This run uses the ASAP7 PDK with modified .lib files. The gates' delay, capacitance and power values were changed, so the results differ from those of the original ASAP7. The other PDK files (.lef, .gds, wire RC) are unchanged.

`config.mk`:
```
export PLATFORM = asap7
export DESIGN_NAME = shared_reg_arbiter
export DESIGN_NICKNAME = d
export VERILOG_FILES = /design/src/rtl/shared_reg_arbiter.sv
export SDC_FILE = /design/constraint.sdc
export NUM_CORES = 1
export LEC_CHECK = 0
export BUFFER_PORTS_ARGS = -buffer_cell BUFx4_ASAP7_75t_R
export CAP_MARGIN = 25
export CORE_MARGIN = 1
export CORE_UTILIZATION = 39
export CORNER = TC
export CTS_CLUSTER_SIZE = 16
export DETAILED_ROUTE_END_ITERATION = 12
export PLACE_DENSITY = 0.7
export SLEW_MARGIN = 5
export SYNTH_ARGS = -nofsm -noshare
export SYNTH_HDL_FRONTEND = slang
export SYNTH_SLANG_ARGS = --single-unit
export TC_NLDM_LIB_FILES = /design/modified/asap7sc7p5t_AO_RVT_TT_nldm_211120.lib /design/modified/asap7sc7p5t_INVBUF_RVT_TT_nldm_220122.lib /design/modified/asap7sc7p5t_OA_RVT_TT_nldm_211120.lib /design/modified/asap7sc7p5t_SIMPLE_RVT_TT_nldm_211120.lib /design/modified/asap7sc7p5t_SEQ_RVT_TT_nldm_220123.lib
```
`constraint.sdc`:
```
# times in ps, capacitances in fF
create_clock -name clk -period 360 [get_ports clk]
set_clock_uncertainty 5 [all_clocks]
set_input_delay 18 -clock clk [delete_from_list [all_inputs] [get_ports clk]]
set_output_delay 18 -clock clk [all_outputs]
set_load 0.5 [all_outputs]
```
`src/rtl/shared_reg_arbiter.sv`:
```
// -----------------------------------------------------------------------------
// shared_reg_arbiter
//   Round-robin arbiter that shares one WIDTH-bit register between NREQ
//   requesters. The arbiter grants one requester at a time. The granted
//   requester's data is captured into the shared register at the edge where
//   it still holds its request. The owner can hold the grant across
//   back-to-back writes by keeping its lock bit set.
//
// Ports
//   clk       in   rising-edge clock
//   rst_n     in   asynchronous active-low reset
//   req       in   [NREQ]       per-requester request (level, held until serviced)
//   lock      in   [NREQ]       per-requester hold, only looked at for the owner
//   wdata     in   [NREQ*WIDTH] requester i data on [i*WIDTH +: WIDTH]
//   gnt       out  [NREQ]       registered one-hot grant, zero when idle
//   owner     out  [IDXW]       index of the current / last granted requester
//   wr_valid  out  1            q was updated at the preceding edge
//   q         out  [WIDTH]      shared register contents
//
// Handshake: a requester raises req with stable wdata and keeps both until it
// sees its gnt bit. The write happens at the first edge where gnt[i] and
// req[i] are both high. Dropping req while granted withdraws the request
// without a write.
// -----------------------------------------------------------------------------
module shared_reg_arbiter #(
   parameter int NREQ  = 4,
   parameter int WIDTH = 8,
   parameter int IDXW  = 2
) (
   input  logic                   clk,
   input  logic                   rst_n,
   input  logic [NREQ-1:0]        req,
   input  logic [NREQ-1:0]        lock,
   input  logic [NREQ*WIDTH-1:0]  wdata,
   output logic [NREQ-1:0]        gnt,
   output logic [IDXW-1:0]        owner,
   output logic                   wr_valid,
   output logic [WIDTH-1:0]       q
);

   typedef enum logic {S_IDLE, S_OWNED} state_t;

   state_t            state;
   logic [IDXW-1:0]   ptr;

   logic              serviced;
   logic [IDXW-1:0]   base;
   logic [NREQ-1:0]   arb_req;
   logic              pick_found;
   logic [IDXW-1:0]   pick_idx;
   logic [NREQ-1:0]   pick_onehot;
   logic [WIDTH-1:0]  owner_data;

   // Arbitration for the coming edge.
   always_comb begin
      serviced    = (state == S_OWNED) && req[owner];
      owner_data  = wdata[int'(owner)*WIDTH +: WIDTH];
      // While owned, the scan starts after the current owner because ptr is
      // updated to the owner at the same edge the next owner is chosen.
      base        = (state == S_OWNED) ? owner : ptr;
      // The request is consumed by the write at this edge. It must not win the
      // re-arbitration that happens at the same edge.
      arb_req     = req;
      if (serviced) begin
         arb_req[owner] = 1'b0;
      end
      pick_found  = 1'b0;
      pick_idx    = '0;
      // First scan the positions above base, then wrap to 0..base.
      for (int i = 0; i < NREQ; i++) begin
         if (!pick_found && (i > int'(base)) && arb_req[i]) begin
            pick_found = 1'b1;
            pick_idx   = IDXW'(i);
         end
      end
      for (int i = 0; i < NREQ; i++) begin
         if (!pick_found && (i <= int'(base)) && arb_req[i]) begin
            pick_found = 1'b1;
            pick_idx   = IDXW'(i);
         end
      end
      pick_onehot = '0;
      pick_onehot[pick_idx] = 1'b1;
   end

   always_ff @(posedge clk or negedge rst_n) begin
      if (!rst_n) begin
         state    <= S_IDLE;
         gnt      <= '0;
         owner    <= '0;
         wr_valid <= 1'b0;
         q        <= '0;
         ptr      <= IDXW'(NREQ-1);
      end else begin
         wr_valid <= serviced;
         if (serviced) begin
            q <= owner_data;
         end
         case (state)
            S_IDLE: begin
               if (pick_found) begin
                  gnt   <= pick_onehot;
                  owner <= pick_idx;
                  state <= S_OWNED;
               end
            end
            S_OWNED: begin
               // A locked owner keeps the register only while it is writing.
               // Withdrawing req releases it even with lock set.
               if (!(serviced && lock[owner])) begin
                  ptr <= owner;
                  if (pick_found) begin
                     gnt   <= pick_onehot;
                     owner <= pick_idx;
                  end else begin
                     gnt   <= '0;
                     state <= S_IDLE;
                  end
               end
            end
            default: begin
               gnt   <= '0;
               state <= S_IDLE;
            end
         endcase
      end
   end

endmodule

```
`asap7_excerpts/config.mk`:
```
# From asap7/config.mk (excerpt)
# A value set with ?= is a default, which the design's own settings replace.
export DONT_USE_CELLS          = *x1p*_ASAP7* *xp*_ASAP7*
export DONT_USE_CELLS          += SDF* ICG*
export MIN_ROUTING_LAYER       ?= M2
export MIN_CLK_ROUTING_LAYER   ?= M4
export MAX_ROUTING_LAYER       ?= M7
```
`asap7_excerpts/tech.lef`:
```
# From asap7/lef/asap7_tech_1x_201209.lef (excerpt)
LAYER M2
  TYPE ROUTING ;
  DIRECTION HORIZONTAL ;
  WIDTH 0.018 ;
  PITCH 0.045 0.036 ;
END M2
LAYER M3
  TYPE ROUTING ;
  DIRECTION VERTICAL ;
  PITCH 0.036 ;
  WIDTH 0.018 ;
END M3
LAYER M4
  TYPE ROUTING ;
  DIRECTION HORIZONTAL ;
  PITCH 0.048 ;
  WIDTH 0.024 ;
END M4
LAYER M5
  TYPE ROUTING ;
  DIRECTION VERTICAL ;
  PITCH 0.048 ;
  WIDTH 0.024 ;
END M5
LAYER M6
  TYPE ROUTING ;
  DIRECTION HORIZONTAL ;
  PITCH 0.064 ;
  WIDTH 0.032 ;
END M6
LAYER M7
  TYPE ROUTING ;
  DIRECTION VERTICAL ;
  PITCH 0.064 ;
  WIDTH 0.032 ;
  TYPE ROUTING ;
  DIRECTION VERTICAL ;
END M7
# From asap7/lef/asap7sc7p5t_28_R_1x_220121a.lef (excerpt)
SITE asap7sc7p5t
  CLASS CORE ;
  SIZE 0.054 BY 0.270 ;
END asap7sc7p5t
```
`asap7_excerpts/setRC.tcl`:
```
# From asap7/setRC.tcl (excerpt)
# Resistance in kohm and capacitance in fF, per um of wire. Final timing uses extracted values instead.
set_layer_rc -layer M2 -resistance 4.62311E-02 -capacitance 1.84542E-01
set_layer_rc -layer M3 -resistance 3.63251E-02 -capacitance 1.53955E-01
set_layer_rc -layer M4 -resistance 2.03083E-02 -capacitance 1.89434E-01
set_layer_rc -layer M5 -resistance 1.93005E-02 -capacitance 1.71593E-01
set_layer_rc -layer M6 -resistance 1.18619E-02 -capacitance 1.76146E-01
set_layer_rc -layer M7 -resistance 1.25311E-02 -capacitance 1.47030E-01
set_wire_rc -signal -resistance 3.23151E-02 -capacitance 1.73323E-01
set_wire_rc -clock -resistance 5.13971E-02 -capacitance 1.44549E-01
```
`asap7_excerpts/modified/cells.lib`:
```
/* modified .lib: these are not the original PDK's values */
/* An excerpt, not the whole library; the values are the modified ones that the flow read. It holds,
   for a selection of cell families, the type with the most total area after synthesis (run 1). Some
   cells of the worst setup path after layout (run 1) are included. Delay tables are given for some
   arcs of that path, cut to the rows and columns near its slews and loads. Of an arc's conditions,
   only those that set its delay on the path are kept. Further tables are examples, with their first
   few index points only. All files have the units and conditions of the first. Other cells,
   attributes and tables are omitted. */
/* /design/modified/asap7sc7p5t_AO_RVT_TT_nldm_211120.lib (modified) */
library (asap7sc7p5t_AO_RVT_TT_nldm_211120) {
  delay_model : table_lookup;
  capacitive_load_unit (1,ff);
  leakage_power_unit : "1pW";
  time_unit : "1ps";
  voltage_unit : "1V";
  nom_voltage : 0.7;
  lu_table_template (delay_template_7x7_x1) {
    variable_1 : input_net_transition;
    variable_2 : total_output_net_capacitance;
  }
  cell (AO221x1_ASAP7_75t_R) {
    area : 0.1458;
    pin (Y) {
      direction : output;
      function : "(A1 * A2) + (B1 * B2) + (C)";
      max_capacitance : 46.08;
      timing () {
        related_pin : "A2";
        timing_sense : positive_unate;
        timing_type : combinational;
        when : "(A1 * B1 * !B2 * !C)";
        cell_fall (delay_template_7x7_x1) {
          index_1 ("20, 40");
          index_2 ("2.88, 5.76");
          values ( \
            "37.4089, 46.4809", \
            "40.839, 49.933" \
          );
        }
      }
    }
    pin (A1) {
      direction : input;
      capacitance : 0.415281;
    }
    pin (A2) {
      direction : input;
      capacitance : 0.385093;
    }
    pin (B1) {
      direction : input;
      capacitance : 0.455696;
    }
    pin (B2) {
      direction : input;
      capacitance : 0.42676;
    }
    pin (C) {
      direction : input;
      capacitance : 0.423859;
    }
  }
  cell (AO31x2_ASAP7_75t_R) {
    area : 0.23328;
    leakage_power () {
      value : 201.621;
    }
    pin (Y) {
      direction : output;
      function : "(A1 * A2 * A3) + (B)";
      max_capacitance : 92.16;
      timing () {
        related_pin : "B";
        timing_sense : positive_unate;
        timing_type : combinational;
        when : "(A1 * A2 * !A3)";
        cell_rise (delay_template_7x7_x1) {
          index_1 ("20, 40");
          index_2 ("1.44, 2.88, 5.76");
          values ( \
            "24.6022, 28.1228, 34.0282", \
            "30.1633, 33.7371, 39.6749" \
          );
        }
      }
    }
    pin (A1) {
      direction : input;
      capacitance : 0.974653;
    }
    pin (A2) {
      direction : input;
      capacitance : 0.907227;
    }
    pin (A3) {
      direction : input;
      capacitance : 0.898172;
    }
    pin (B) {
      direction : input;
      capacitance : 0.802362;
    }
  }
}
/* /design/modified/asap7sc7p5t_INVBUF_RVT_TT_nldm_220122.lib (modified) */
library (asap7sc7p5t_INVBUF_RVT_TT_nldm_211120) {
  lu_table_template (delay_template_7x7_x1) {
    variable_1 : input_net_transition;
    variable_2 : total_output_net_capacitance;
  }
  cell (BUFx2_ASAP7_75t_R) {
    area : 0.0729;
    leakage_power () {
      value : 102.319;
    }
    pin (Y) {
      direction : output;
      function : "A";
      max_capacitance : 92.16;
      timing () {
        related_pin : "A";
        timing_sense : positive_unate;
        timing_type : combinational;
        cell_rise (delay_template_7x7_x1) {
          index_1 ("5, 10, 20");
          index_2 ("1.44, 2.88, 5.76");
          values ( \
            "18.6816, 22.3392, 28.9302", \
            "20.6426, 24.2234, 30.9352", \
            "24.2064, 27.8114, 34.3733" \
          );
        }
      }
    }
    pin (A) {
      direction : input;
      capacitance : 0.571679;
    }
  }
  cell (INVx1_ASAP7_75t_R) {
    area : 0.04374;
    leakage_power () {
      value : 45.5313;
    }
    pin (Y) {
      direction : output;
      function : "!A";
      max_capacitance : 46.08;
    }
    pin (A) {
      direction : input;
      capacitance : 0.464946;
    }
  }
  cell (INVx2_ASAP7_75t_R) {
    area : 0.05832;
    pin (Y) {
      direction : output;
      function : "!A";
      max_capacitance : 92.16;
      timing () {
        related_pin : "A";
        timing_sense : negative_unate;
        timing_type : combinational;
        cell_fall (delay_template_7x7_x1) {
          index_1 ("80, 160");
          index_2 ("1.44, 2.88, 5.76");
          values ( \
            "18.0833, 25.1967, 35.9046", \
            "23.3122, 33.151, 47.7489" \
          );
        }
      }
    }
    pin (A) {
      direction : input;
      capacitance : 0.894607;
    }
  }
}
/* /design/modified/asap7sc7p5t_OA_RVT_TT_nldm_211120.lib (modified) */
library (asap7sc7p5t_OA_RVT_TT_nldm_211120) {
  lu_table_template (delay_template_7x7_x1) {
    variable_1 : input_net_transition;
    variable_2 : total_output_net_capacitance;
  }
  power_lut_template (power_template_7x7_x1) {
    variable_1 : input_transition_time;
    variable_2 : total_output_net_capacitance;
  }
  cell (OA211x2_ASAP7_75t_R) {
    area : 0.11664;
    leakage_power () {
      value : 109.328;
    }
    pin (Y) {
      direction : output;
      function : "(A1 * B * C) + (A2 * B * C)";
      max_capacitance : 92.16;
      internal_power () {
        related_pin : "C";
        when : "(!A1 * A2 * B)";
        rise_power (power_template_7x7_x1) {
          index_1 ("5, 10, 20");
          index_2 ("1.44, 2.88, 5.76");
          values ( \
            "0.155083, 0.160177, 0.166686", \
            "0.153459, 0.158668, 0.165623", \
            "0.152302, 0.157111, 0.163649" \
          );
        }
      }
    }
    pin (A1) {
      direction : input;
      capacitance : 0.502735;
    }
    pin (A2) {
      direction : input;
      capacitance : 0.532415;
    }
    pin (B) {
      direction : input;
      capacitance : 0.405626;
    }
    pin (C) {
      direction : input;
      capacitance : 0.416588;
    }
  }
  cell (OA31x2_ASAP7_75t_R) {
    area : 0.2187;
    pin (Y) {
      direction : output;
      function : "(A1 * B1) + (A2 * B1) + (A3 * B1)";
      max_capacitance : 92.16;
      timing () {
        related_pin : "A1";
        timing_sense : positive_unate;
        timing_type : combinational;
        cell_fall (delay_template_7x7_x1) {
          index_1 ("20, 40, 80");
          index_2 ("2.88, 5.76, 11.52");
          values ( \
            "27.6847, 32.8633, 41.8965", \
            "30.8067, 36.0479, 45.1427", \
            "35.1756, 40.587, 49.8195" \
          );
        }
      }
    }
    pin (A1) {
      direction : input;
      capacitance : 0.908209;
    }
    pin (A2) {
      direction : input;
      capacitance : 0.912907;
    }
    pin (A3) {
      direction : input;
      capacitance : 1.09555;
    }
    pin (B1) {
      direction : input;
      capacitance : 0.516854;
    }
  }
}
/* /design/modified/asap7sc7p5t_SIMPLE_RVT_TT_nldm_211120.lib (modified) */
library (asap7sc7p5t_SIMPLE_RVT_TT_nldm_211120) {
  lu_table_template (delay_template_7x7_x1) {
    variable_1 : input_net_transition;
    variable_2 : total_output_net_capacitance;
  }
  power_lut_template (power_template_7x7_x1) {
    variable_1 : input_transition_time;
    variable_2 : total_output_net_capacitance;
  }
  cell (AND2x2_ASAP7_75t_R) {
    area : 0.08748;
    leakage_power () {
      value : 206.705;
    }
    pin (Y) {
      direction : output;
      function : "(A * B)";
      max_capacitance : 92.16;
      timing () {
        related_pin : "A";
        timing_sense : positive_unate;
        timing_type : combinational;
        cell_rise (delay_template_7x7_x1) {
          index_1 ("5, 10, 20");
          index_2 ("1.44, 2.88");
          values ( \
            "22.1724, 26.261", \
            "23.5545, 27.6308", \
            "26.1887, 30.2579" \
          );
        }
      }
    }
    pin (A) {
      direction : input;
      capacitance : 0.420494;
    }
    pin (B) {
      direction : input;
      capacitance : 0.4579;
    }
  }
  cell (NAND2x1_ASAP7_75t_R) {
    area : 0.08748;
    leakage_power () {
      value : 73.9008;
    }
    pin (Y) {
      direction : output;
      function : "(!A) + (!B)";
      max_capacitance : 46.08;
      timing () {
        related_pin : "A";
        timing_sense : negative_unate;
        timing_type : combinational;
        cell_rise (delay_template_7x7_x1) {
          index_1 ("5, 10, 20");
          index_2 ("0.72, 1.44");
          values ( \
            "8.40545, 10.8065", \
            "9.79493, 12.2747", \
            "12.7581, 15.1911" \
          );
        }
      }
      internal_power () {
        related_pin : "B";
        rise_power (power_template_7x7_x1) {
          index_1 ("5, 10");
          index_2 ("0.72, 1.44");
          values ( \
            "0.250125, 0.260074", \
            "0.240284, 0.24808" \
          );
        }
      }
    }
    pin (A) {
      direction : input;
      capacitance : 0.782245;
    }
    pin (B) {
      direction : input;
      capacitance : 0.782361;
    }
  }
  cell (NOR2x1_ASAP7_75t_R) {
    area : 0.08748;
    leakage_power () {
      value : 112.426;
    }
    pin (Y) {
      direction : output;
      function : "(!A * !B)";
      max_capacitance : 46.08;
      timing () {
        related_pin : "B";
        timing_sense : negative_unate;
        timing_type : combinational;
        cell_rise (delay_template_7x7_x1) {
          index_1 ("10, 20, 40");
          index_2 ("0.72, 1.44");
          values ( \
            "10.8791, 14.2569", \
            "13.7512, 17.7242", \
            "17.5567, 22.8636" \
          );
        }
      }
    }
    pin (A) {
      direction : input;
      capacitance : 1.0314;
    }
    pin (B) {
      direction : input;
      capacitance : 1.0477;
    }
  }
  cell (OR3x1_ASAP7_75t_R) {
    area : 0.08748;
    leakage_power () {
      value : 68.1627;
    }
    pin (Y) {
      direction : output;
      function : "(A) + (B) + (C)";
      max_capacitance : 46.08;
      timing () {
        related_pin : "C";
        timing_sense : positive_unate;
        timing_type : combinational;
        cell_fall (delay_template_7x7_x1) {
          index_1 ("20, 40, 80");
          index_2 ("1.44, 2.88");
          values ( \
            "32.669, 38.2391", \
            "36.1689, 41.7775", \
            "41.2776, 47.0809" \
          );
        }
      }
    }
    pin (A) {
      direction : input;
      capacitance : 0.68615;
    }
    pin (B) {
      direction : input;
      capacitance : 0.641552;
    }
    pin (C) {
      direction : input;
      capacitance : 0.641884;
    }
  }
  cell (TIEHIx1_ASAP7_75t_R) {
    area : 0.04374;
    leakage_power () {
      value : 0.596246;
    }
    pin (H) {
      direction : output;
      function : "1";
    }
  }
}
/* /design/modified/asap7sc7p5t_SEQ_RVT_TT_nldm_220123.lib (modified) */
library (asap7sc7p5t_SEQ_RVT_TT_nldm_220123) {
  lu_table_template (delay_template_7x7) {
    variable_1 : input_net_transition;
    variable_2 : total_output_net_capacitance;
  }
  power_lut_template (passive_power_template_7x1) {
    variable_1 : input_transition_time;
  }
  cell (DFFASRHQNx1_ASAP7_75t_R) {
    area : 0.37908;
    leakage_power () {
      value : 213.531;
    }
    pin (QN) {
      direction : output;
      function : "IQN";
      max_capacitance : 46.08;
      timing () {
        related_pin : "CLK";
        timing_sense : non_unate;
        timing_type : rising_edge;
        cell_rise (delay_template_7x7) {
          index_1 ("10, 20, 40");
          index_2 ("11.52, 23.04");
          values ( \
            "71.4796, 102.762", \
            "73.7773, 104.953", \
            "77.554, 108.837" \
          );
        }
      }
    }
    pin (CLK) {
      direction : input;
      capacitance : 0.481415;
      internal_power () {
        when : "(!D * !RESETN * !SETN * !QN)";
        rise_power (passive_power_template_7x1) {
          index_1 ("5, 10");
          values ( \
            "0.317747, 0.314289" \
          );
        }
      }
    }
    pin (D) {
      direction : input;
      capacitance : 0.584146;
    }
    pin (RESETN) {
      direction : input;
      capacitance : 0.769382;
    }
    pin (SETN) {
      direction : input;
      capacitance : 1.12263;
    }
    ff (IQN,IQNN) {
      clear : "!SETN";
      clocked_on : "CLK";
      next_state : "!D";
      preset : "!RESETN";
    }
  }
}
```
The following results are with the modified .lib, not the original.
Yosys cells after proc, flatten, opt, wreduce, memory -nomap -nowiden
Cells that the tools add are included.

$add $sub $neg: 0. $mul: 0. Div/mod/pow operators: 0. $lt $le $gt $ge: 10. Equality and inequality tests: 2. Shifts and indexed selects: 1. Multiplexer cells: 34. Bitwise logic cells: 4. Reduce and logical (&&, ||, !) cells: 24.

Operator list (count): $shiftx 32x6->8 (1); $mux 2 (9); $logic_and 1x1->1 (16); $mux 4 (4); $mux 1 (14); $pmux 4 s2 (1); $logic_not 1->1 (6); $lt 2x3->1 const B (2); $and 4x4->4 (1); $bmux 1 s2 (2); $demux 1 s2 (2); $ge 2x1->1 const B (2); $gt 2x2->1 const A (2); $le 2x2->1 const A (2); $ne 2x2->1 const B (2); $not 4->4 (1); $pmux 2 s2 (1); $reduce_and 2->1 (2); $gt 1x2->1 const A (1); $le 1x2->1 const A (1); $not 1->1 (2); $pmux 1 s2 (1).

Flip-flop bits (word level): 18. Bits in latches: 0. Memory bits (writable): 0. Bits in read-only memories: 0. Word-level logic and storage cells: 81. Memories kept: 0.

Logic depth before layout (Yosys ltp)
Gate-level depths: netlist (run 1).

Depth after elaboration: 39. Depth in mapped cells: 8. Mapped depth without buffers: 6.

Least setup slack after synthesis (run 1)
Ideal clock, no wire load.

Path kind: register -> register. Start point: register owner[0]. End point: register gnt[0]. Library setup time: 12.8 ps. Arrival time: 251.0 ps. Data required time: 342.2 ps. Path slack: 91.2 ps. Stages on the path, launching flop included: 9. Period minus slack after synthesis: 268.8 ps. Cells stage by stage: DFFASRHQNx1 BUFx6f OR3x1 OA211x2 AO221x1 BUFx2 OA31x2 NOR2x1 AO31x2.

Cells in the longest elaborated chain, start to end: 39. Elaborated cells between the ends (all ways): 65. Those cells by class: order compare: 10; eq/ne: 2; mux: 28; bitwise: 2; reduce/logical: 23.

RTL lines: start: declaration (RTL line 36) `output logic [IDXW-1:0] owner,`; start signal: assignment (RTL line 103) `owner <= pick_idx;`; start signal: assignment (RTL line 114) `owner <= pick_idx;`; $lt 2x3->1 (implied by the code) / $ge 2x1->1 (equally long branches) (RTL line 65) `arb_req[owner] = 1'b0;`; $logic_and 1x1->1 (implied by the code) (RTL line 65); $mux 1 (implied by the code) (RTL line 65); $demux 1 s2 (RTL line 65); $not 4->4 (no source line); $and 4x4->4 (no source line); $mux 4 (RTL line 64) `if (serviced) begin`; $logic_and 1x1->1 (RTL line 71) `if (!pick_found && (i > int'(base)) && arb_req[i]) begin`; (+23 left out); $mux 2 (RTL line 77) `if (!pick_found && (i <= int'(base)) && arb_req[i]) begin`; $lt 2x3->1 (implied by the code) / $ge 2x1->1 (equally long branches) (RTL line 83) `pick_onehot[pick_idx] = 1'b1;`; $logic_and 1x1->1 (implied by the code) (RTL line 83); $mux 1 (implied by the code) (RTL line 83); $demux 1 s2 (RTL line 83); $mux 4 (RTL line 112) `if (pick_found) begin`; $mux 4 (RTL line 110) `if (!(serviced && lock[owner])) begin`; $pmux 4 s2 (RTL line 99) `case (state)`; end signal: assignment (RTL line 102) `gnt <= pick_onehot;`; end signal: assignment (RTL line 113) `gnt <= pick_onehot;`; end: declaration (RTL line 35) `output logic [NREQ-1:0] gnt,`.

Several ways; a longest one is shown, not always the timed one. The select of a mux whose other input is x is not followed. A chain may end at the register's enable or synchronous reset.

Final worst setup path (run 1)
Start point: register owner[0]. End point: register gnt[2].

Same word-level chain as after synthesis.

Use of the excerpt's cells after synthesis (run 1)
Cells by type: DFFASRHQNx1 (count 18, area of all instances 6.823 um^2); OA211x2 (count 21, area of all instances 2.449 um^2); NAND2x1 (count 26, area of all instances 2.274 um^2); INVx1 (count 39, area of all instances 1.706 um^2); OR3x1 (count 13, area of all instances 1.137 um^2); AO31x2 (count 4, area of all instances 0.933 um^2); BUFx2 (count 7, area of all instances 0.510 um^2); NOR2x1 (count 5, area of all instances 0.437 um^2); AND2x2 (count 3, area of all instances 0.262 um^2); OA31x2 (count 1, area of all instances 0.219 um^2); AO221x1 (count 1, area of all instances 0.146 um^2); INVx2 (count 2, area of all instances 0.117 um^2); TIEHIx1 (count 1, area of all instances 0.044 um^2); other types (14) (count 39, area of all instances 4.447 um^2); all cells (count 180, area of all instances 21.506 um^2).

Slew, load and delay along the final worst setup path (run 1)
Loads are pin plus wire capacitance. Wire resistance can move a delay away from a plain table lookup.

Path kind: register -> register. Launch clock arrival: 48.0 ps.

Arcs: DFFASRHQNx1 (pins CLK->QN, edges rise->rise, input wire delay 0.0 ps, input transition 31.1 ps, fanout 23, load capacitance 17.45 fF, arc delay 89.4 ps, arrival at the output 137.3 ps); INVx2 (pins A->Y, edges rise->fall, input wire delay 3.4 ps, input transition 117.9 ps, fanout 5, load capacitance 4.05 fF, arc delay 33.9 ps, arrival at the output 174.7 ps); OR3x1 (pins C->Y, edges fall->fall, input wire delay 0.2 ps, input transition 42.4 ps, fanout 4, load capacitance 2.74 fF, arc delay 41.3 ps, arrival at the output 216.1 ps); AO221x1 (pins A2->Y, edges fall->fall, input wire delay 0.4 ps, input transition 24.8 ps, fanout 5, load capacitance 4.65 fF, arc delay 43.7 ps, arrival at the output 260.3 ps); OA31x2 (pins A1->Y, edges fall->fall, input wire delay 0.2 ps, input transition 35.0 ps, fanout 8, load capacitance 7.88 fF, arc delay 37.8 ps, arrival at the output 298.3 ps); NOR2x1 (pins B->Y, edges fall->rise, input wire delay 1.4 ps, input transition 33.1 ps, fanout 1, load capacitance 0.99 fF, arc delay 18.0 ps, arrival at the output 317.8 ps); AO31x2 (pins B->Y, edges rise->rise, input wire delay 0.1 ps, input transition 21.4 ps, fanout 1, load capacitance 0.71 fF, arc delay 23.2 ps, arrival at the output 341.0 ps).

Arrival time: 341.1 ps. Data required time: 394.4 ps. Path slack: 53.3 ps.

The following results are with the modified .lib, not the original.
==> flow_summary_export.csv, run 1 <==
group,metric,value,unit
worst_setup_path,end_kind,"register",
clock_tree,cts_buffers,3,
global_route,grt_pass1_wl,735,um
detailed_routing,wl_m2,170,um
worst_setup_path,crit_buf_inv,1,
die,die-area,88.8,um^2
clock_tree,root_buffer,"BUFx2",
worst_setup_path,required,394,ps
finish,syn2layout_area_growth,36.3,%
global_route,grt_pass1_vias,1692,
detailed_routing,wire_per_inst,1.43,um
sta,min_period,307,ps
worst_setup_path,cp_slowest_stage_delay,89,ps
die,io-pin-count,57,
power_and_ir_drop,power.total,0.000526,W
finish,drive_gt1_share,42.7,%
sta,fmax,3.26,GHz
logic_synthesis,yosysUniqueCellTypes,27,
worst_setup_path,crit_fanout,23,
clock_tree,clkSinkCount,18,
worst_setup_path,crit_cells,6,
place,dp_hpwl,366,um
logic_synthesis,yosysSeqAreaShare,31.7,%
sta,finalHoldViolations,0,
detailed_routing,drtIter0Drc,40,
die,core,53.9,um^2
sta,fin_crit_sh,85.2,%
run_status,outcome,"finished clean",
place,routabilityCongestion,0.513,
detailed_routing,avgViaCountPerCell,5.78,
worst_setup_path,path_cells,"INVx2 > OR3x1 > AO221x1 > OA31x2 > NOR2x1 > AO31x2",
global_route,grt-ovfl-total,0,
die,die_h,9.43,um
detailed_routing,drc_errors,0,
place,pre_cts_ws,58.9,ps
worst_setup_path,critPathTopFamily,"compound AO/OA/AOI/OAI gates",
die,initial_core_util,39.9,%
detailed_routing,top_signal_layer_used,"M5",
die,rows,27,
logic_synthesis,synth.cell_area,21.5,um^2
power_and_ir_drop,p_per_area,18000,nW/um^2
detailed_routing,ant_nets,0,
die,die_w,9.43,um
clock_tree,cts_tree,"built",
detailed_routing,wl_m3,197,um
detailed_routing,wl_m4,36,um
sta,rsz0062_at_grt,"false",
detailed_routing,vias,1774,
worst_setup_path,startpoint_type,"register",
sta,setup_violations,0,
worst_setup_path,reg2reg_depth,6,
detailed_routing,firstDrtPassIters,3,
place,port_buffers,56,
worst_setup_path,arrival,341,ps
logic_synthesis,syn_avg_cell_area,0.119,um^2
sta,final_max_slew_viol_count,0,
sta,tightest_slew,118,ps
power_and_ir_drop,ir_drop,3.28,mV
worst_hold_path,hold_class,"in2async",
sta,timing.slew.headroom,63.1,%
clock_tree,insertion_delay,48,ps
power_and_ir_drop,power.leakage,16.2,nW
flow_run,drv_cap,0,
clock_tree,cts.htree.levels,1,
clock_tree,cts.path.max_buffers,2,
global_route,grt_start_max_net_pins,24,
clock_tree,cts.reportedPaths.clkPinSlew,31,ps
finish,nets,297,
logic_synthesis,synthCells,180,
finish,num-fill-cells,327,
logic_synthesis,ys_warn_count,1,
worst_setup_path,cp_slowest_cell,"DFFASRHQNx1",
logic_synthesis,synth_seq_cells,18,
clock_tree,ctsResizeCount,0,
worst_setup_path,worstSetupPathType,"reg2reg",
finish,antennaDiodeCount,0,
sta,setup_tns,0,ps
global_route,grt_use_total,6.39,%
sta,setup_slack,53.3,ps
detailed_routing,wirelength,440,um
[state kept, by name (all words and copies together) (netlist names)]
register and flops:
gnt 4, owner 2, ptr 2, q 8, state 1, wr_valid 1
[cell usage after synthesis]
cell | count | area [um^2]
INVx1 | 39 | 1.71
NAND2x1 | 26 | 2.27
OA211x2 | 21 | 2.45
DFFASRHQNx1 | 18 | 6.82
OR3x1 | 13 | 1.14
OAI21x1 | 9 | 1.05
BUFx2 | 7 | 0.510
OA21x2 | 7 | 0.714
AO21x1 | 6 | 0.525
NOR2x1 | 5 | 0.437
AO31x2 | 4 | 0.933
OR2x2 | 4 | 0.350
AND2x2 | 3 | 0.262
AND3x1 | 2 | 0.175
AOI21x1 | 2 | 0.233
INVx2 | 2 | 0.117
NOR3x1 | 2 | 0.321
AND4x1 | 1 | 0.102
AO221x1 | 1 | 0.146
AO22x1 | 1 | 0.131
AOI211x1 | 1 | 0.175
BUFx12f | 1 | 0.262
BUFx6f | 1 | 0.146
OA31x2 | 1 | 0.219
OA33x2 | 1 | 0.146
OR5x1 | 1 | 0.117
TIEHIx1 | 1 | 0.0437
[per-stage QoR]
step           cells  utilization [%]  area, um^2  hold slack [ps]
2_1_floorplan    197                -        22.2            -5.13
4_1_cts          306             54.2        29.2            0.904
3_5_place_dp     300             53.4        28.8             33.4
6_report         307             54.3        29.3             18.8
5_1_grt          307             54.3        29.3             17.3
3_3_place_gp     300             53.4        28.8             33.3
[worst min-delay path, cell delays in order]
cell and delay (ps):
BUFx2 14, BUFx2 17, BUFx2 17, BUFx4 27
[routing by layer]
metal	up-vias	global-route usage, %
M1	726	-
M2	899	14.7
M3	108	11.3
M4	41	1.44
M5	0	3.89
M6	0	0
M7	-	0
[layout by cell type, fill, tap and decap left out, types with 3 or more instances in the layout]
cell / synthesis / layout
AND2x2: 3 / 3
OR2x2: 4 / 4
OR3x1: 13 / 13
AO31x2: 4 / 4
BUFx4: 0 / 56
OA21x2: 7 / 7
NAND2x1: 26 / 26
OAI21x1: 9 / 9
DFFASRHQNx1: 18 / 18
OA211x2: 21 / 21
AO21x1: 6 / 6
INVx1: 39 / 39
NOR2x1: 5 / 5
TIEHIx1: 1 / 18
BUFx2: 7 / 7
[cell type report]
class                      instances  area, um^2  share of cell area (%)
multi-input combinational        111        11.9                    40.6
sequential                        18        6.82                    23.3
timing repair buffer              62        6.18                    21.1
inverter                          41        1.82                    6.22
tap                               54        1.57                    5.37
tie                               18       0.787                    2.69
clock buffer                       3       0.219                   0.746
[power by group]
part           internal (W)  leakage [nW]  switching [W]
combinational      0.000186          13.7       0.000154
clock            0.00000868         0.153      0.0000166
sequential         0.000123          2.35      0.0000377
[logic make-up (layout without fill, tap and decap cells)]
| logic type | after synthesis | count (layout) | share of synthesized area (%) |
|---|---|---|---|
| AND/OR/NAND/NOR | 57 | 57 | 24.1 |
| buffers and inverters | 50 | 106 | 12.7 |
| other | 1 | 18 | 0.203 |
| flip-flops | 18 | 18 | 31.7 |
| AO/OA/AOI/OAI | 54 | 54 | 31.3 |
[worst paths after layout]
path,startpoint,to,slack [ps]
worst min register to register,q[2]$_DFFE_PN0P_,q[2]$_DFFE_PN0P_,33
max in group asynchronous,rst_n,gnt[3]$_DFFE_PN0P_,266
worst min-delay path,rst_n,ptr[0]$_DFFE_PN1P_,19
worst max-delay path,owner[0]$_DFFE_PN0P_,gnt[2]$_DFFE_PN0P_,53
worst max register to register,owner[0]$_DFFE_PN0P_,gnt[2]$_DFFE_PN0P_,53
min in group clk,wdata[16],q[0]$_DFFE_PN0P_,23
[what timing repair did]
item	CTS	global route
hold endpoints to repair	18	1
hold buffers	3	1
setup buffers	0	0
(Power assumes the default switching activity.)
==> run 2, diff against run 1 <==
--- a/config.mk
+++ b/config.mk
@@ -6,7 +6,6 @@
 export NUM_CORES = 1
 export LEC_CHECK = 0
 export BUFFER_PORTS_ARGS = -buffer_cell BUFx4_ASAP7_75t_R
-export CAP_MARGIN = 25
 export CORE_MARGIN = 1
 export CORE_UTILIZATION = 39
 export CORNER = TC
==> constraint.sdc (replaced) <==
# times in ps, capacitances in fF
create_clock -name clk -period 365 [get_ports clk]
set_clock_uncertainty 5 [all_clocks]
set_input_delay 18.25 -clock clk [delete_from_list [all_inputs] [get_ports clk]]
set_output_delay 18.25 -clock clk [all_outputs]
set_load 0.5 [all_outputs]
The following results are with the modified .lib, not the original.
==> run 2 against run 1 <==
Register-to-register slack gained 11 ps. Total power grew 0.47%. Utilization grew 0.054 points. First-iteration DRC count shrank 23%. Via count shrank 1.4%. Critical path type unchanged. Largest cell class unchanged. Largest power group unchanged.
==> flow_summary_export.csv, run 2 (synthesis results as in run 1) <==
group,metric,value,unit
sta,rsz0062_at_grt,"false",
power_and_ir_drop,p_int,0.000323,W
power_and_ir_drop,clkPwrFrac,6.8,%
clock_tree,root_buffer,"BUFx2",
detailed_routing,firstDrtPassIters,4,
finish,final_common_cell,"BUFx4",
finish,top_register,"q",
sta,timing.slew.headroom,63.8,%
worst_setup_path,end_kind,"register",
worst_setup_path,r2r_setup_slack,64,ps
sta,tightest_slew,116,ps
sta,fmax,3.32,GHz
place,dp_hpwl,377,um
global_route,global_route.peak_usage_layer,"M2",
global_route,grt-ovfl-total,0,
clock_tree,insertion_delay,50,ps
flow_run,drv_cap,0,
finish,syn2layout_area_growth,36.4,%
detailed_routing,vias,1750,
finish,nets,295,
power_and_ir_drop,pwr-share-seq,29.1,%
sta,setup_tns,0,ps
detailed_routing,avgViaCountPerCell,5.72,
worst_setup_path,required,401,ps
global_route,grt_pass1_vias,1673,
sta,final_max_slew_viol_count,0,
worst_setup_path,arrival,337,ps
sta,min_period,301,ps
global_route,grt_util_m4,1.44,%
place,routabilityCongestion,0.509,
power_and_ir_drop,power.leakage,16.3,nW
power_and_ir_drop,ir_drop,3.61,mV
global_route,grt_use_total,6.51,%
finish,largest_register_ffs,8,
power_and_ir_drop,p_per_area,18000,nW/um^2
sta,finalHoldViolations,0,
global_route,grtUsagem2,14.2,%
run_status,outcome,"finished clean",
worst_hold_path,hold_class,"in2reg",
worst_setup_path,path_cells,"INVx2 > OR3x1 > AO221x1 > OA31x2 > NOR2x1 > AO31x2",
global_route,grt_start_max_net_pins,24,
die,die_h,9.43,um
clock_tree,cts.path.max_buffers,2,
clock_tree,clkSinkCount,18,
clock_tree,cts_tree,"built",
global_route,grtUsagem3,12.2,%
die,io-pin-count,57,
place,port_buffers,56,
die,initial_core_util,39.9,%
clock_tree,ctsResizeCount,0,
clock_tree,cts.htree.levels,1,
detailed_routing,drtIter0Drc,31,
power_and_ir_drop,swShare,39.0,%
detailed_routing,drc_errors,0,
die,die_w,9.43,um
worst_setup_path,cp_slowest_cell,"DFFASRHQNx1",
worst_setup_path,critPathTopFamily,"compound AO/OA/AOI/OAI gates",
sta,setup_slack,63.9,ps
finish,antennaDiodeCount,0,
detailed_routing,wirelength,447,um
sta,setup_violations,0,
global_route,grt_pass1_wl,738,um
place,pre_cts_ws,65.0,ps
worst_setup_path,crit_fanout,23,
sta,fin_crit_sh,82.5,%
detailed_routing,wire_per_inst,1.46,um
power_and_ir_drop,p_comb_share,64.1,%
die,die-area,88.8,um^2
die,core,53.9,um^2
worst_setup_path,worstSetupPathType,"reg2reg",
worst_setup_path,startpoint_type,"register",
die,rows,27,
clock_tree,cts_buffers,3,
finish,reg_top3,"q x8, gnt x4",
place,dpl_cell_area,28.8,um^2
clock_tree,cts.reportedPaths.clkPinSlew,35,ps
finish,final_cell_mix,"56 x BUFx4, 39 x INVx1, 26 x NAND2x1, 21 x OA211x2",
power_and_ir_drop,p_switching,0.000206,W
finish,fin_area,29.3,um^2
detailed_routing,ant_nets,0,
worst_setup_path,cp_slowest_stage_delay,89,ps
finish,drive_gt1_share,42.5,%
worst_setup_path,crit_buf_inv,1,
-- run 2: changes by cell type in the layout (fill, tap and decap cells not counted), sizes merged --
cell	delta
BUF	-1
-- run 2: path summary, 6_finish.rpt --
path | start | depth (start not counted) | end
min in group asynchronous | rst_n | 3 | q[3]$_DFFE_PN0P_
hold / removal | wdata[16] | 5 | q[0]$_DFFE_PN0P_
setup / recovery | owner[0]$_DFFE_PN0P_ | 6 | gnt[0]$_DFFE_PN0P_
setup reg to reg | owner[0]$_DFFE_PN0P_ | 6 | gnt[0]$_DFFE_PN0P_
max in group asynchronous | rst_n | 3 | ptr[0]$_DFFE_PN1P_
hold reg to reg | q[1]$_DFFE_PN0P_ | 1 | q[1]$_DFFE_PN0P_
-- run 2: final cells by class --
type / instances / area, um^2
fill: 326 / 24.6
multi-input combinational: 111 / 11.9
sequential: 18 / 6.82
timing repair buffer: 60 / 6.04
inverter: 41 / 1.82
tap: 54 / 1.57
tie: 18 / 0.787
clock buffer: 4 / 0.394
-- run 2: routing by layer --
| metal | up-vias | wire length [um] | part of all wire, % |
|---|---|---|---|
| M1 | 723 | - | - |
| M2 | 892 | 165 | 37 |
| M3 | 94 | 207 | 46 |
| M4 | 41 | 34 | 7.6 |
| M5 | 0 | 38 | 8.5 |
| M6 | 0 | 0 | 0 |
| M7 | - | 0 | 0 |
-- run 2: tightest hold or removal path, stage by stage --
cell     delay, ps
BUFx4           24
NAND2x1          7
OA211x2         19
OR3x1           15
OAI21x1          7
-- run 2: what timing repair did --
| item | in CTS | in global routing |
|---|---|---|
| setup buffers | 0 | 0 |
| hold buffers | 2 | 0 |
| endpoints found under the hold margin | 18 | 0 |
-- run 2: metrics by stage --
stage          util [%]  total power (W)  hold WS [ps]  std cells
6_report           54.4         0.000529          20.7        306
5_1_grt            54.4         0.000553          19.6        306
4_1_cts            54.4         0.000532          20.5        306
3_5_place_dp       53.4         0.000498          34.0        300
3_3_place_gp       53.4         0.000495          33.6        300
2_1_floorplan         -         0.000436         -4.88        197
-- run 2: power by group through the flow --
stage          Combinational, W   Clock, W  Sequential (W)
5_1_grt                0.000358  0.0000381        0.000157
4_1_cts                0.000342  0.0000363        0.000154
6_report               0.000339  0.0000359        0.000154
3_5_place_dp           0.000342          0        0.000157
2_1_floorplan          0.000292          0        0.000143
3_3_place_gp           0.000339          0        0.000156
==> run 3, diff against run 2 <==
==> constraint.sdc (replaced) <==
# times in ps, capacitances in fF
create_clock -name clk -period 302 [get_ports clk]
set_clock_uncertainty 5 [all_clocks]
set_input_delay 15.1 -clock clk [delete_from_list [all_inputs] [get_ports clk]]
set_output_delay 15.1 -clock clk [all_outputs]
set_load 0.5 [all_outputs]
The following results are with the modified .lib, not the original.
==> run 3 against run 2 <==
Sequential power is 17% higher. Register-to-register slack worse by 39 ps. Cell area up 1.1%. Utilization rose by 0.59 points. Routed wire length rose by 1.6%. Highest routed layer unchanged. Final cell count is 0.98% higher. Sequential share of layout area down 0.25 points. First-iteration DRC count increased by 110%. Die area unchanged. Largest cell class unchanged.
==> flow_summary_export.csv, run 3 (synthesis results as in run 1) <==
group,metric,value,unit
run_status,outcome,"finished clean",
die,rows,27,
clock_tree,cts_setup_buffers,0,
worst_setup_path,startpoint_type,"register",
sta,min_period,277,ps
worst_setup_path,end_kind,"register",
die,io-pin-count,57,
clock_tree,clkSinkCount,18,
worst_setup_path,crit_fanout,13,
worst_setup_path,rr_endpoint,"gnt[0]$_DFFE_PN0P_",
sta,final_max_slew_viol_count,0,
power_and_ir_drop,clkPwrFrac,6.7,%
finish,reg_top3,"q x8, gnt x4",
worst_setup_path,reg2reg_depth,6,
finish,largest_register_ffs,8,
worst_setup_path,r2r_setup_slack,25,ps
worst_setup_path,startpoint,"owner[0]$_DFFE_PN0P_",
detailed_routing,wirelength,454,um
die,die_w,9.43,um
sta,timing.slew.headroom,72.5,%
die,initial_core_util,39.9,%
sta,tightest_slew,87.9,ps
place,dp_cells,303,
power_and_ir_drop,ir_drop,4.82,mV
place,routabilityCongestion,0.510,
detailed_routing,wl_m3,201,um
power_and_ir_drop,power.leakage,16.6,nW
flow_run,drv_cap,0,
finish,syn2layout_area_growth,37.9,%
power_and_ir_drop,p_per_area,22100,nW/um^2
sta,setup_violations,0,
worst_hold_path,hold_class,"in2reg",
power_and_ir_drop,p_switching,0.000254,W
clock_tree,root_buffer,"BUFx2",
global_route,grt_pass1_vias,1724,
detailed_routing,wire_per_inst,1.47,um
clock_tree,cts.htree.levels,1,
detailed_routing,drc_errors,0,
finish,drive_gt1_share,43.1,%
die,die_h,9.43,um
die,die-area,88.8,um^2
place,port_buffers,56,
worst_setup_path,rr_startpoint,"owner[0]$_DFFE_PN0P_",
sta,setup_tns,0,ps
global_route,grt_pass1_wl,749,um
detailed_routing,wl_m2,169,um
power_and_ir_drop,p_int,0.000400,W
clock_tree,cts_tree,"built",
sta,rsz0062_at_grt,"false",
power_and_ir_drop,p_comb_share,65.7,%
finish,final_cell_mix,"56 x BUFx4, 39 x INVx1, 26 x NAND2x1, 21 x OA211x2",
worst_setup_path,worstSetupPathType,"reg2reg",
finish,fin_cells,309,
global_route,grt_start_max_net_pins,33,
worst_setup_path,critPathCapture,"gnt[0]$_DFFE_PN0P_",
finish,final_common_cell,"BUFx4",
detailed_routing,avgViaCountPerCell,5.89,
detailed_routing,wl_m4,41,um
clock_tree,cts.reportedPaths.clkPinSlew,36,ps
global_route,grt_use_total,6.52,%
clock_tree,cts.path.max_buffers,2,
global_route,grt-ovfl-total,0,
detailed_routing,vias,1821,
finish,nets,298,
sta,finalHoldViolations,0,
detailed_routing,ant_nets,0,
clock_tree,insertion_delay,49,ps
power_and_ir_drop,swShare,38.9,%
worst_setup_path,arrival,314,ps
finish,top_register,"q",
power_and_ir_drop,pwr-share-seq,27.6,%
detailed_routing,firstDrtPassIters,2,
finish,num-fill-cells,310,
place,dp_hpwl,383,um
finish,antennaDiodeCount,0,
sta,fmax,3.61,GHz
clock_tree,cts_buffers,3,
die,core,53.9,um^2
worst_setup_path,required,339,ps
sta,fin_crit_sh,91.8,%
detailed_routing,drtIter0Drc,64,
==> run 3: cell types whose count changed in the layout (fill, tap and decap cells not counted) <==
cell | previous run | this run
BUFx6f | 0 | 1
BUFx3 | 2 | 4
==> run 3: how the worst min path moves through the flow <==
stage	from	end	slack (ps)	depth (start not counted)
global route	wdata[20]	q[4]$_DFFE_PN0P_	16	5
CTS	wdata[18]	q[2]$_DFFE_PN0P_	17	5
detailed placement	rst_n	q[3]$_DFFE_PN0P_	31	1
global placement	rst_n	q[3]$_DFFE_PN0P_	31	1
finish	wdata[20]	q[4]$_DFFE_PN0P_	17	5
floorplan	rst_n	ptr[0]$_DFFE_PN1P_	-8	0
==> run 3: through the flow <==
stage / utilization [%] / total power (W) / area (um^2) / hold slack (ps) / setup slack, ps
global placement: 54.0 / 0.000612 / 29.1 / 31.1 / 31.9
floorplan: - / 0.000526 / 22.2 / -8.03 / 33.2
global route: 55.0 / 0.000683 / 29.7 / 16.0 / 17.4
finish: 55.0 / 0.000654 / 29.7 / 17.1 / 24.7
detailed placement: 54.0 / 0.000615 / 29.1 / 30.8 / 28.9
CTS: 55.0 / 0.000657 / 29.7 / 17.2 / 26.2
==> run 3: per-layer routing <==
metal	global-route usage (%)	up-vias	part of all wire [%]
M1	-	729	-
M2	14.6	929	37
M3	11.7	124	44
M4	1.91	39	9.0
M5	3.89	0	9.3
M6	0	0	0
M7	0	-	0
==> run 3: power by group through the flow <==
stage / logic (W) / registers [W] / clock network [W]
floorplan: 0.000353 / 0.000173 / 0
global placement: 0.000428 / 0.000184 / 0
detailed placement: 0.000432 / 0.000184 / 0
CTS: 0.000432 / 0.000181 / 0.0000445
global route: 0.000453 / 0.000184 / 0.0000462
finish: 0.000430 / 0.000180 / 0.0000438
==> run 3: repair_timing <==
item / in CTS / in global routing
hold buffers: 2 / 0
resized for setup: 0 / 0
endpoints found under the hold margin: 18 / 0
==> run 3: area by class of cell <==
type                       instances  area [um^2]  area share [%]
timing repair buffer              63         6.36            21.4
multi-input combinational        111         11.9            40.1
clock buffer                       4        0.394            1.33
sequential                        18         6.82            23.0
tie                               18        0.787            2.65
tap                               54         1.57            5.31
inverter                          41         1.82            6.15
==> run 3: worst max-delay path, stage by stage (launching register included) <==
cell         delay (ps)
DFFASRHQNx1          70
OR3x1                34
OA211x2              34
AO221x1              43
OA31x2               38
NOR2x1               17
AO31x2               23
